## src/rtl/ifu_fetch_align_pkg.sv

```systemverilog
// Shared types and helpers for the instruction fetch/align stage.
package ifu_pkg;

  localparam int PARCEL_W = 16;

  typedef logic [PARCEL_W-1:0] parcel_t;

  // Low two bits of a parcel that mark the start of a 32-bit instruction.
  localparam logic [1:0] ILEN_32_CODE = 2'b11;

  // Number of parcels moved into or out of the parcel buffer in one cycle.
  typedef enum logic [1:0] {
    XFER_NONE = 2'd0,
    XFER_ONE  = 2'd1,
    XFER_TWO  = 2'd2
  } xfer_t;

  // A parcel starts a compressed (16-bit) instruction unless its low bits are 2'b11.
  function automatic logic is_rvc(input parcel_t p);
    return p[1:0] != ILEN_32_CODE;
  endfunction

endpackage

```

## src/rtl/ifu_fetch_align_if.sv

```systemverilog
// Instruction-memory request/response bus between the fetch stage and memory.
interface ifu_fetch_align_if;

  logic        imem_req_valid;
  logic        imem_req_ready;
  logic [31:0] imem_req_addr;
  logic        imem_rsp_valid;
  logic [31:0] imem_rsp_data;

  // Fetch stage side: issues word requests, receives words in request order.
  modport master (
    output imem_req_valid,
    output imem_req_addr,
    input  imem_req_ready,
    input  imem_rsp_valid,
    input  imem_rsp_data
  );

  // Memory side.
  modport slave (
    input  imem_req_valid,
    input  imem_req_addr,
    output imem_req_ready,
    output imem_rsp_valid,
    output imem_rsp_data
  );

endinterface

```

## src/rtl/ifu_fetch_align_parcel_fifo.sv

```systemverilog
// Circular buffer of 16-bit instruction parcels. Up to two parcels pushed and
// up to two popped per cycle; the two oldest entries are visible as head0/head1.
module parcel_fifo
  import ifu_pkg::*;
#(
  parameter int DEPTH = 4
) (
  input  logic                   clk,
  input  logic                   rst,
  input  logic                   flush,
  input  xfer_t                  push_n,
  input  parcel_t                push_p0,
  input  parcel_t                push_p1,
  input  xfer_t                  pop_n,
  output parcel_t                head0,
  output parcel_t                head1,
  output logic [$clog2(DEPTH):0] count
);

  localparam int PTR_W = $clog2(DEPTH);
  localparam int CNT_W = PTR_W + 1;

  parcel_t            store [DEPTH];
  logic [PTR_W-1:0]   rd_ptr;
  logic [PTR_W-1:0]   wr_ptr;
  logic [PTR_W-1:0]   rd_ptr_p1;
  logic [PTR_W-1:0]   wr_ptr_p1;

  // DEPTH is a power of two, so pointers wrap by plain overflow.
  assign rd_ptr_p1 = rd_ptr + PTR_W'(1);
  assign wr_ptr_p1 = wr_ptr + PTR_W'(1);

  assign head0 = store[rd_ptr];
  assign head1 = store[rd_ptr_p1];

  // Parcel storage write; the lower parcel of a word always lands first.
  // NOTE: the data array has no reset -- count/pointers alone say which
  // entries are live, and leaving the array unreset lets it map to plain RAM.
  always_ff @(posedge clk) begin
    // NOTE: sequential state uses <= so every flop samples pre-edge values,
    // independent of statement order.
    if (push_n != XFER_NONE) store[wr_ptr] <= push_p0;
    if (push_n == XFER_TWO)  store[wr_ptr_p1] <= push_p1;
  end

  // Pointer and occupancy update; flush empties the buffer in one cycle.
  always_ff @(posedge clk) begin
    if (rst || flush) begin
      rd_ptr <= '0;
      wr_ptr <= '0;
      count  <= '0;
    end else begin
      rd_ptr <= rd_ptr + PTR_W'(pop_n);
      wr_ptr <= wr_ptr + PTR_W'(push_n);
      count  <= count + CNT_W'(push_n) - CNT_W'(pop_n);
    end
  end

  // The request gate upstream reserves room for every word in flight, so
  // these can only fire on a design error.
  no_overflow: assert property (@(posedge clk) disable iff (rst || flush)
    (int'(count) + int'(push_n) - int'(pop_n)) <= DEPTH);

  no_underflow: assert property (@(posedge clk) disable iff (rst || flush)
    int'(pop_n) <= int'(count));

endmodule

```

## src/rtl/ifu_fetch_align.sv

```systemverilog
// Fetch/align stage: owns the fetch PC, issues word-aligned imem requests,
// buffers returned parcels and presents one aligned RV32IC instruction per
// cycle to decode, together with its PC.
module ifu_fetch_align
  import ifu_pkg::*;
#(
  parameter logic [31:0] RESET_PC    = 32'h0000_0000,
  parameter int          BUF_PARCELS = 4,
  parameter int          MAX_OUTST   = 2
) (
  input  logic                      clk,
  input  logic                      rst,
  input  logic [31:0]               next_pc,
  input  logic                      redirect,
  ifu_fetch_align_if.master         imem,
  input  logic                      id_ready,
  output logic                      ins_valid_l0,
  output logic [31:0]               ins_l0,
  output logic [1:0]                ins_2bit_l0,
  output logic [31:0]               pc_l0
);

  localparam int CNT_W  = $clog2(BUF_PARCELS) + 1;
  localparam int OST_W  = $clog2(MAX_OUTST + 1);
  localparam int GATE_W = CNT_W + OST_W + 2;

  parcel_t            head0;
  parcel_t            head1;
  logic [CNT_W-1:0]   count;
  xfer_t              push_n;
  parcel_t            push_p0;
  parcel_t            push_p1;
  xfer_t              pop_n;

  logic [31:0]        fetch_addr;
  logic               drop_low;
  logic [OST_W-1:0]   outstanding;
  logic [OST_W-1:0]   outstanding_nxt;
  logic [OST_W-1:0]   drop_cnt;

  logic               head_is_32;
  logic               complete;
  logic               consume;
  logic [GATE_W-1:0]  committed;
  logic               req_fire;
  logic               rsp_drop;
  logic               rsp_keep;

  parcel_fifo #(.DEPTH(BUF_PARCELS)) u_fifo (
    .clk     (clk),
    .rst     (rst),
    .flush   (redirect),
    .push_n  (push_n),
    .push_p0 (push_p0),
    .push_p1 (push_p1),
    .pop_n   (pop_n),
    .head0   (head0),
    .head1   (head1),
    .count   (count)
  );

  // Align: a 32-bit instruction needs both head parcels present.
  assign head_is_32   = !is_rvc(head0);
  assign complete     = head_is_32 ? (count >= CNT_W'(2)) : (count != '0);
  assign ins_valid_l0 = complete && !redirect;
  assign ins_l0       = head_is_32 ? {head1, head0} : {16'h0000, head0};
  assign ins_2bit_l0  = (count == '0) ? 2'b00 : head0[1:0];
  assign consume      = ins_valid_l0 && id_ready;

  // Parcels already buffered plus two per word still owed by memory (words
  // that will be dropped excluded), plus the word about to be requested.
  assign committed = GATE_W'(count)
                   + (GATE_W'(outstanding - drop_cnt) << 1)
                   + GATE_W'(2);

  assign imem.imem_req_valid = !rst && !redirect
                            && (committed <= GATE_W'(BUF_PARCELS))
                            && (outstanding < OST_W'(MAX_OUTST));
  assign imem.imem_req_addr  = fetch_addr;

  assign req_fire = imem.imem_req_valid && imem.imem_req_ready;
  assign rsp_drop = imem.imem_rsp_valid && (drop_cnt != '0);
  assign rsp_keep = imem.imem_rsp_valid && (drop_cnt == '0);

  // Words in flight after this edge, counting this cycle's request and response.
  assign outstanding_nxt = outstanding + OST_W'(req_fire) - OST_W'(imem.imem_rsp_valid);

  // Pop the head instruction's parcels when decode takes it.
  always_comb begin
    // NOTE: every output of a combinational block gets a default first, so no
    // path leaves it unassigned and no latch is inferred.
    pop_n = XFER_NONE;
    if (consume) pop_n = head_is_32 ? XFER_TWO : XFER_ONE;
  end

  // Push a returned word; after a jump to a half-word target only the upper parcel is kept.
  always_comb begin
    push_n  = XFER_NONE;
    push_p0 = imem.imem_rsp_data[15:0];
    push_p1 = imem.imem_rsp_data[31:16];
    if (rsp_keep && !redirect) begin
      if (drop_low) begin
        push_n  = XFER_ONE;
        push_p0 = imem.imem_rsp_data[31:16];
      end else begin
        push_n  = XFER_TWO;
      end
    end
  end

  // PC, fetch address and in-flight bookkeeping; redirect overrides everything else.
  always_ff @(posedge clk) begin
    if (rst) begin
      pc_l0       <= RESET_PC;
      fetch_addr  <= RESET_PC & ~32'h3;
      drop_low    <= RESET_PC[1];
      outstanding <= '0;
      drop_cnt    <= '0;
    end else begin
      outstanding <= outstanding_nxt;
      if (redirect) begin
        pc_l0      <= next_pc;
        fetch_addr <= next_pc & ~32'h3;
        drop_low   <= next_pc[1];
        drop_cnt   <= outstanding_nxt;
      end else begin
        if (consume)             pc_l0      <= next_pc;
        if (req_fire)            fetch_addr <= fetch_addr + 32'd4;
        if (rsp_drop)            drop_cnt   <= drop_cnt - OST_W'(1);
        if (rsp_keep && drop_low) drop_low  <= 1'b0;
      end
    end
  end

endmodule
```

## src/flat_wrapper.sv

```systemverilog
// flat-port wrapper written by rule: the top's interface ports become plain ports
module ifu_fetch_align_flat import ifu_pkg::*;
#(
  parameter logic [31:0] RESET_PC    = 32'h0000_0000,
  parameter int          BUF_PARCELS = 4,
  parameter int          MAX_OUTST   = 2
)
  (clk, rst, next_pc, redirect, id_ready, ins_valid_l0, ins_l0, ins_2bit_l0, pc_l0, imem_imem_req_valid, imem_imem_req_addr, imem_imem_req_ready, imem_imem_rsp_valid, imem_imem_rsp_data);
  ifu_fetch_align_if imem_i ();
  input  logic clk;
  input  logic rst;
  input  logic [31:0] next_pc;
  input  logic redirect;
  input  logic id_ready;
  output logic ins_valid_l0;
  output logic [31:0] ins_l0;
  output logic [1:0] ins_2bit_l0;
  output logic [31:0] pc_l0;
  output wire logic [$bits(imem_i.imem_req_valid)-1:0] imem_imem_req_valid;
  output wire logic [$bits(imem_i.imem_req_addr)-1:0] imem_imem_req_addr;
  input wire logic [$bits(imem_i.imem_req_ready)-1:0] imem_imem_req_ready;
  input wire logic [$bits(imem_i.imem_rsp_valid)-1:0] imem_imem_rsp_valid;
  input wire logic [$bits(imem_i.imem_rsp_data)-1:0] imem_imem_rsp_data;
  assign imem_imem_req_valid = imem_i.imem_req_valid;
  assign imem_imem_req_addr = imem_i.imem_req_addr;
  assign imem_i.imem_req_ready = imem_imem_req_ready;
  assign imem_i.imem_rsp_valid = imem_imem_rsp_valid;
  assign imem_i.imem_rsp_data = imem_imem_rsp_data;
  ifu_fetch_align #(.RESET_PC(RESET_PC), .BUF_PARCELS(BUF_PARCELS), .MAX_OUTST(MAX_OUTST)) u_core (.clk(clk), .rst(rst), .next_pc(next_pc), .redirect(redirect), .imem(imem_i), .id_ready(id_ready), .ins_valid_l0(ins_valid_l0), .ins_l0(ins_l0), .ins_2bit_l0(ins_2bit_l0), .pc_l0(pc_l0));
endmodule
```

## config.mk

```make
export PLATFORM = ihp-sg13g2
export DESIGN_NAME = ifu_fetch_align_flat
export DESIGN_NICKNAME = d
export VERILOG_FILES = /design/src/rtl/ifu_fetch_align_pkg.sv /design/src/rtl/ifu_fetch_align_if.sv /design/src/rtl/ifu_fetch_align_parcel_fifo.sv /design/src/rtl/ifu_fetch_align.sv /design/src/flat_wrapper.sv
export SDC_FILE = /design/constraint.sdc
export NUM_CORES = 1
export LEC_CHECK = 0
export ABC_AREA = 1
export BUFFER_PORTS_ARGS = -buffer_cell sg13g2_buf_2
export CAP_MARGIN = 20
export CORE_MARGIN = 20
export CORE_UTILIZATION = 50
export DETAILED_ROUTE_END_ITERATION = 8
export PLACE_DENSITY = 0.74
export SLEW_MARGIN = 30
export SYNTH_ARGS = -nofsm -noshare
export SYNTH_HDL_FRONTEND = slang
export SYNTH_HIERARCHICAL = 1
export SYNTH_SLANG_ARGS = --single-unit
export TNS_END_PERCENT = 10
```

## constraint.sdc

```tcl
create_clock -name clk -period 4.1 [get_ports clk]
set_input_delay 0.82 -clock clk [delete_from_list [all_inputs] [get_ports clk]]
set_output_delay 0.82 -clock clk [all_outputs]
set_load 0.1 [all_outputs]
```

; Word-level counts from Yosys, hierarchy flattened
; Memories as Yosys holds them, arrays and structs flattened. A register that Yosys moved wholly into a read port is not among the register bits.
; Index checks and enable logic that the tools add are counted.
[totals]
regBits = 76
mem_bits_rw = 64
n_memories = 1
[op_classes]
add_sub_neg = 13
magnitude_cmp = 3
eq_ne = 2
n_mux = 22
n_reduce_logical = 23
[memory_table]
columns = memory, words, word_bits, read_ports, rd_clocked_by_memory_dff, wr, line
row1 = u_core.u_fifo.store, 4, 16, 2, 1, 2, ifu_fetch_align_parcel_fifo.sv:23  ; parcel_t store [DEPTH];
[op_table]
columns = operator, n
row1 = two-way mux 32 bit, 5
row2 = adder 32 x 3 -> 32 bit (second input constant), 1
row3 = two-way mux 16 bit, 2
row4 = two-way mux 2 bit, 8
row5 = nonzero test 2 bit, 6
row6 = logical AND 1 bit, 10
row7 = adder 3 x 7 -> 7 bit, 1
row8 = adder 7 x 2 -> 7 bit (second input constant), 1
row9 = less-or-equal comparator 7 x 3 -> 1 bit (second input constant), 1
row10 = two-way mux 1 bit, 7
row11 = adder 2 x 1 -> 2 bit (second input constant), 2
row12 = adder 2 bit, 2
row13 = adder 3 x 2 -> 3 bit, 1
row14 = greater-or-equal comparator 3 x 2 -> 1 bit (second input constant), 1
row15 = zero test 3 bit, 1
row16 = nonzero test 3 bit, 1
row17 = subtractor 2 x 2 -> 3 bit, 1
row18 = subtractor 3 x 2 -> 3 bit, 1
row19 = adder 2 x 1 -> 2 bit, 1
row20 = equality test 2 bit (second input constant), 1
row21 = zero test 1 bit, 2
row22 = zero test 2 bit, 1
row23 = less-than comparator 2 bit (second input constant), 1
row24 = inequality test 2 bit (second input constant), 1
row25 = other kinds (4), 4

; Longest topological paths before layout
; Gate-level depths: netlist (run 1).
[logic_depth]
ltp_word = 10
depth_mapped = 21
mapped_depth_nobuf = 18

; Cells and area by module
; Netlist (run 1), hierarchy kept.
[modules_own_cells]
columns = mod, n_inst, cells_each, area_each_um2, seq_area_each_um2
row1 = parcel_fifo, 1, 592, 8085.0, 3478.2
row2 = ifu_fetch_align, 1, 453, 6774.1, 3282.2

; Worst setup path after synthesis (run 1)
; OpenSTA, ideal clock, no wires.
[synth_path]
kind = reg-to-reg
from = register u_core/u_fifo/rd_ptr[1] (netlist name)
to = register u_core.u_fifo.count[1]
setup_time_ns = 0.121
arrival_time_ns = 3.414
required_time_ns = 3.979
slack_ns = 0.565
stages_incl_launch_ff = 19
n_path_buf = 4
synth_period_minus_slack_ns = 3.535
path_cell_list = dfrbpq_1 buf_1 buf_1 buf_1 a21oi_1 a22oi_1 nand2_1 buf_1 nor3_1 nor3_1 nand2_1 nor2_1 xnor2_1 nand2_1 nand2_1 nand2_1 nor2b_1 xnor2_1 nor2_1
[synth_lines]
columns = element, line
row1 = "end signal, assigned", ifu_fetch_align_parcel_fifo.sv:55  ; count <= count + CNT_W'(push_n) - CNT_W'(pop_n);
row2 = "end, declared", ifu_fetch_align_parcel_fifo.sv:17  ; output logic [$clog2(DEPTH):0] count

; Worst setup path after layout (run 1)
[layout_path]
from = register u_core.u_fifo.rd_ptr[1]
to = output ins_l0[22]
[layout_via]
elab_chain_cells = 3
[layout_lines]
columns = element, line
row1 = "start, declared", ifu_fetch_align_parcel_fifo.sv:24  ; logic [PTR_W-1:0] rd_ptr;
row2 = "start signal, assigned", ifu_fetch_align_parcel_fifo.sv:53  ; rd_ptr <= rd_ptr + PTR_W'(pop_n);
row3 = adder 2 x 1 -> 2 bit, ifu_fetch_align_parcel_fifo.sv:30  ; assign rd_ptr_p1 = rd_ptr + PTR_W'(1);
row4 = memory read (4 x 16 bit), n/a
row5 = two-way mux 32 bit, ifu_fetch_align.sv:66  ; assign ins_l0 = head_is_32 ? {head1, head0} : {16'h0000, head0};
row6 = "end, declared", flat_wrapper.sv:16  ; output logic [31:0] ins_l0;
; Every way passes these cells.

==> results of run 1 <==
## sequential cells by signal, indices dropped and copies added, names as in the netlist
register / flops
u_core/drop_cnt: 2
u_core/u_fifo/wr_ptr: 2
u_core/u_fifo/store: 64
u_core/imem.imem_req_addr: 30
u_core/drop_low: 1
u_core/pc_l0: 32
u_core/u_fifo/rd_ptr: 2
u_core/u_fifo/count: 3
u_core/outstanding: 2
## per-stage QoR
| stage | hold slack (ns) | setup slack [ns] | instance area [sq um] |
|---|---|---|---|
| after CTS | 0.309 | 0.879 | 18900 |
| after detailed placement | 0.301 | 1.14 | 17300 |
| after global placement | 0.292 | 1.26 | 17300 |
| after global routing | 0.322 | 0.719 | 18900 |
| final | 0.310 | 0.915 | 18900 |
| after floorplan | 0.277 | 0.565 | 15900 |
## Yosys cell counts
cell / number
inv_1: 135
nand2b_1: 8
inv_8: 1
buf_4: 3
nor2_1: 41
buf_8: 6
nand2_1: 158
buf_2: 11
buf_1: 54
a21oi_1: 154
a22oi_1: 119
inv_2: 4
xor2_1: 5
nor2b_1: 26
and3_1: 1
nor2_2: 2
xnor2_1: 15
buf_16: 1
nor3_2: 6
nand4_1: 6
nand3_1: 20
a221oi_1: 1
dfrbpq_1: 138
nand2b_2: 1
a21oi_2: 11
tiehi: 2
nand3b_1: 6
tielo: 1
a21o_1: 16
nor3_1: 10
mux2_1: 16
inv_4: 1
o21ai_1: 64
nand2_2: 2
## final timing paths
path                                start                            end  cells after the start
min             u_core/u_fifo/store[0][2]      u_core/u_fifo/store[0][2]                      2
max               u_core/u_fifo/rd_ptr[1]                     ins_l0[22]                     11
min reg2reg     u_core/u_fifo/store[0][2]      u_core/u_fifo/store[0][2]                      2
max reg2reg  u_core/imem.imem_req_addr[2]  u_core/imem.imem_req_addr[31]                     14
## power by group
part | internal (mW) | switching [mW] | total (mW)
registers | 2.06 | 0.101 | 2.16
clock network | 1.16 | 0.498 | 1.66
logic | 0.306 | 0.925 | 1.23
## kinds of logic (layout without fill, tap and decap cells)
kind of cell              count (synthesis)  after routing  synth area share [%]
xor gates and xnor gates                 20             20                  1.95
AOI/OAI and AO/OA                       365            365                  24.5
other                                     3            140                 0.147
buffers and inverters                   216            460                  10.2
and+or+nand+nor                         287            287                  15.7
muxes                                    16             16                  1.95
DFF                                     138            138                  45.5
## worst reg2reg max path, delay by kind of cell, from the launching register on
| family | cells | stage delay [ns] |
|---|---|---|
| AO/OA/AOI/OAI | 1 | 0.07 |
| flip-flops | 1 | 0.21 |
| AND/OR/NAND/NOR | 13 | 2.50 |
## area by class of cell
cell class                      instances  share of cell area (%)
Clock inverter                         10                   0.288
Clock buffer                           49                    7.97
Inverter                              141                    4.20
Sequential cell                       138                    35.8
Multi-Input combinational cell        688                    34.8
Timing Repair Buffer                  260                    11.6
Tie cell                              140                    5.38
## per-layer routing
| layer | global-route usage (%) | vias up | share of wire, % |
|---|---|---|---|
| Metal1 | - | 4263 | - |
| Metal2 | 25.8 | 3744 | 52 |
| Metal3 | 16.7 | 260 | 44 |
| Metal4 | 0.118 | 2 | 3.4 |
| Metal5 | 0 | - | 0.022 |
==> impl_metrics.csv, run 1 <==
group,metric,value,unit
outcome,status,"finished, violations left",
outcome,violations,"max-fanout violations",
worst_setup_path,slowest_stage,"nand2_1",
die,die_area,45100,sq um
worst_setup_path,ff2ff_setup_slack,1.20,ns
sta,drv_fanout,1,
drt,routed_wl,35800,um
cts,numCtsBuffers,49,
grt,grt_pass1_vias,8343,
grt,antenna_found_initial,0,
sta,setup-tns-final,0,ns
grt,grt_max_degree,17,
grt,overflow,0,
cts,cts_tree,"done",
die,die_w,212,um
drt,metal3WireLength,15800,um
logic_synthesis,yosys_register_bits,138,
drt,drc_errors,0,
logic_synthesis,avgSynthCellArea,14.2,sq um
drt,viasPerCell,5.80,
finish,drive_gt1_share,17.1,%
finish,final_nets,1488,
sta,finalCritPeriodShare,77.7,%
cts,cts.sinks,138,
pwr,p_leak,713,nW
sta,max_freq,0.314,GHz
die,die_h,212,um
worst_setup_path,start_kind,"register",
placed_design,globalplace.congestion,0.549,
finish,stdcell_count,1426,
sta,tightest_slew,0.426,ns
worst_setup_path,worst_path_dominant_cell_family,"buffers and inverters",
worst_setup_path,worstPathArrival,2.37,ns
logic_synthesis,yosys-top-cells-area,"dfrbpq_1 (45%), a21oi_1 (9.4%), a22oi_1 (8.7%)",
logic_synthesis,syn_area,14900,sq um
worst_setup_path,crit_buf_inv,7,
finish,fin_util,66.1,%
sta,finalCriticalPeriod,3.19,ns
min_path,hold_path.class,"reg -> reg",
finish,ff_latch_area,6760,sq um
cts,cts_hold_buf,0,
cts,post_cts_resized,0,
finish,diodes,0,
finish,final_common_cell,"buf_2",
placed_design,dp_hpwl,28400,um
die,num_rows,44,
sta,fin_skew,0.00759,ns
die,coreArea,28600,sq um
finish,final_cell_mix,"buf_2 (167), nand2_1 (158), a21oi_1 (154)",
finish,area_growth,27.1,%
finish,multiInputGateArea,6570,sq um
logic_synthesis,yosys.area.top_type,"dfrbpq_1",
worst_setup_path,endpoint_kind,"primary output",
die,initial_utilization,52.0,%
drt,drt_iter0_drc,479,
logic_synthesis,yosysSeqAreaShare,45.5,%
worst_setup_path,cpPeakStageDelay,0.23,ns
cts,cts_buffer_depth,3,
pwr,fin_total_pwr,5.05,mW
sta,maxSlewViolCount,0,
logic_synthesis,synth_top_area_share,45.5,%
placed_design,dpl.cell_count,1367,
worst_setup_path,crit_chain,"buf_1 -> buf_1 -> buf_1 -> inv_2 -> nand2_1 -> a22oi_1 -> nand2_1 -> buf_1 -> buf_1 -> nor2b_1 -> buf_2",
worst_setup_path,crit_type,"reg -> out",
cts,clk_pin_slew_worst_paths,0.02,ns
worst_setup_path,worstPathMaxFanout,8,
drt,routedLengthmetal2,18700,um
drt,dr.pass1.iters,4,
drt,antenna_left,0,
die,pin_count,170,
worst_setup_path,cpMostUsedCell,"buf_1",
job,maxCapViolCount,0,
finish,fillers,1504,
logic_synthesis,synth_cell_types,34,
grt,grt_pass1_wl,54800,um
sta,hold_viol,0,
logic_synthesis,yosys_warnings,5,
placed_design,portBuffers,167,
pwr,p_per_area,268,nW/um^2
cts,clock-root-buffer,"buf_8",
cts,postCtsSetupBuffers,0,
logic_synthesis,netlist_instances,1045,
drt,wl_per_cell,25.1,um
drt,metal4WireLength,1230,um
cts,clock_latency,0.37,ns
die,nWellTaps,0,
sta,setup_viol,0,
sta,rsz0062_at_grt,"false",
sta,slew_headroom,83.0,%
drt,vias,8269,
pwr,irDropWorstVdd,8160,uV
grt,grt_usage,10.4,%
cts,cts_max_level,5,
worst_setup_path,worstPathRequired,3.28,ns
Power figures use the tool's default switching activity.
==> inputs of run 2 (changes only) <==
Clock period 4.1 ns to 3.3 ns, I/O delays scaled along.
==> impl_metrics.csv, run 2 (synthesized netlist as in run 1, its figures left out) <==
group,metric,value,unit
sta,rsz0062_at_grt,"false",
pwr,irDropWorstVdd,17500,uV
grt,overflow,0,
drt,metal4WireLength,1540,um
die,num_rows,44,
drt,drt_iter0_drc,467,
grt,antenna_found_initial,0,
finish,fillers,1492,
placed_design,placed_area,17300,sq um
pwr,p_per_area,332,nW/um^2
cts,numCtsBuffers,49,
min_path,hold_path.class,"reg -> reg",
pwr,p_leak,715,nW
drt,drc_errors,0,
pwr,switching_share,30.2,%
pwr,p_comb_share,24.4,%
grt,grt_pass1_wl,55100,um
drt,vias,8276,
worst_setup_path,cpMostUsedCell,"nor3_2",
sta,drv_fanout,1,
cts,postCtsSetupBuffers,0,
finish,largest-register,"u_core/u_fifo/store",
die,initial_utilization,52.0,%
placed_design,dp_hpwl,28100,um
finish,final_common_cell,"buf_2",
drt,routed_wl,35800,um
cts,cts_hold_buf,0,
pwr,p_seq_share,42.7,%
finish,diodes,0,
pwr,fin_total_pwr,6.28,mW
drt,dr.pass1.iters,4,
worst_setup_path,ff2ff_setup_slack,0.49,ns
placed_design,portBuffers,167,
sta,maxSlewViolCount,0,
finish,final_cell_area,18900,sq um
drt,routedLengthmetal2,17900,um
job,maxCapViolCount,0,
cts,post_cts_resized,0,
grt,grt_usage,10.5,%
cts,clock-root-buffer,"buf_8",
sta,slew_headroom,83.0,%
sta,setup-tns-final,0,ns
grt,grt_max_degree,17,
worst_setup_path,cpPeakStageDelay,0.26,ns
die,pin_count,170,
finish,final_cell_mix,"buf_2 (168), nand2_1 (158), a21oi_1 (154)",
min_path,hold_end,"u_core/u_fifo/store[1][0]",
outcome,status,"finished, violations left",
finish,stdcell_count,1427,
sta,max_freq,0.356,GHz
cts,cts.sinks,138,
finish,area_growth,27.2,%
die,die_h,212,um
worst_setup_path,worstReg2RegStart,"u_core/imem.imem_req_addr[3]",
worst_setup_path,r2r_end,"u_core/imem.imem_req_addr[31]",
worst_setup_path,reg2reg_depth,14,
cts,cts_tree,"done",
cts,clk_pin_slew_worst_paths,0.03,ns
outcome,violations,"max-fanout violations",
finish,drive_gt1_share,17.2,%
sta,setup_viol,0,
cts,clock_latency,0.37,ns
sta,fin_skew,0.00727,ns
die,die_w,212,um
min_path,holdPathStages,2,
drt,antenna_left,0,
pwr,internal-power,4.38,mW
placed_design,dpl.cell_count,1368,
pwr,power.share.clock,32.9,%
die,coreArea,28600,sq um
cts,cts_max_level,5,
placed_design,globalplace.congestion,0.565,
drt,viasPerCell,5.80,
sta,hold_viol,0,
worst_setup_path,worstPathArrival,3.05,ns
worst_setup_path,endpoint_kind,"register",
drt,metal3WireLength,16400,um
finish,final_nets,1489,
die,nWellTaps,0,
finish,largest_reg_flops,64,
worst_setup_path,slowest_stage,"nand4_1",
sta,tightest_slew,0.427,ns
sta,finalCritPeriodShare,85.1,%
worst_setup_path,crit_type,"reg -> reg",
worst_setup_path,worstPathRequired,3.54,ns
grt,grt_pass1_vias,8186,
die,die_area,45100,sq um
drt,wl_per_cell,25.1,um
worst_setup_path,start_kind,"register",
cts,cts_buffer_depth,3,
min_path,holdCritStartpoint,"u_core/u_fifo/store[1][0]",
worst_setup_path,crit_chain,"nand3_1 -> nor3_2 -> nand4_1 -> nor3_2 -> nand4_1 -> nor3_2 -> nand4_1 -> nor3_2 -> nand4_1 -> nor3_2 -> nand3_1 -> nand2b_2 -> nand3_1 -> a21oi_2",
worst_setup_path,worstPathMaxFanout,7,
pwr,p_switching,1.90,mW
sta,finalCriticalPeriod,2.81,ns
## run 2: cell types whose count changed in the layout (fill, tap and decap cells not counted)
cell and change:
nor3_2 +1, nor3_1 -1, buf_2 +1
## run 2: final cells by class
type                       count  area (sq um)  area share (%)
clock inverter                10          54.4           0.288
tie                          140          1020            5.38
multi-input combinational    688          6570            34.8
timing repair buffer         261          2200            11.6
clock buffer                  49          1500            7.96
inverter                     141           793            4.20
sequential                   138          6760            35.8
## run 2: per-layer routing
layer | GRT usage [%] | part of all wire [%] | up-vias
Metal1 | - | - | 4259
Metal5 | 0 | 0.031 | -
Metal3 | 17.1 | 46 | 239
Metal2 | 25.6 | 50 | 3776
Metal4 | 0.197 | 4.3 | 2
## run 2: worst max-delay path by stage
stage | to | startpoint | cells past startpoint | slack [ns]
floorplan | ins_l0[21] | u_core/u_fifo/rd_ptr[1] | 9 | 0.20
global placement | u_core/imem.imem_req_addr[31] | u_core/imem.imem_req_addr[4] | 14 | 0.73
detailed placement | u_core/imem.imem_req_addr[31] | u_core/imem.imem_req_addr[3] | 14 | 0.57
CTS | ins_valid_l0 | u_core/u_fifo/rd_ptr[1] | 9 | 0.55
global route | u_core/imem.imem_req_addr[31] | u_core/imem.imem_req_addr[2] | 14 | 0.23
finish | u_core/imem.imem_req_addr[31] | u_core/imem.imem_req_addr[3] | 14 | 0.49
## run 2: metrics by stage
stage / worst slack, ns / hold slack (ns) / utilization [%]
floorplan: 0.202 / 0.277 / -
global placement: 0.726 / 0.291 / 60.7
detailed placement: 0.574 / 0.300 / 60.7
CTS: 0.545 / 0.308 / 66.1
global route: 0.232 / 0.323 / 66.1
finish: 0.493 / 0.308 / 66.1
## run 2: power groups by stage
| stage | Sequential (mW) | Combinational (mW) | Clock [mW] |
|---|---|---|---|
| detailed placement | 2.70 | 1.53 | 0 |
| floorplan | 2.82 | 1.03 | 0 |
| global placement | 2.69 | 1.52 | 0 |
| global route | 2.70 | 1.63 | 2.16 |
| finish | 2.68 | 1.53 | 2.07 |
| CTS | 2.68 | 1.53 | 2.08 |
## run 2: worst max-delay path: cells and delay by family (launching register included)
kind / cells / cell delay, ns
DFF: 1 / 0.21
AOI/OAI and AO/OA: 1 / 0.07
and+or+nand+nor: 13 / 2.43
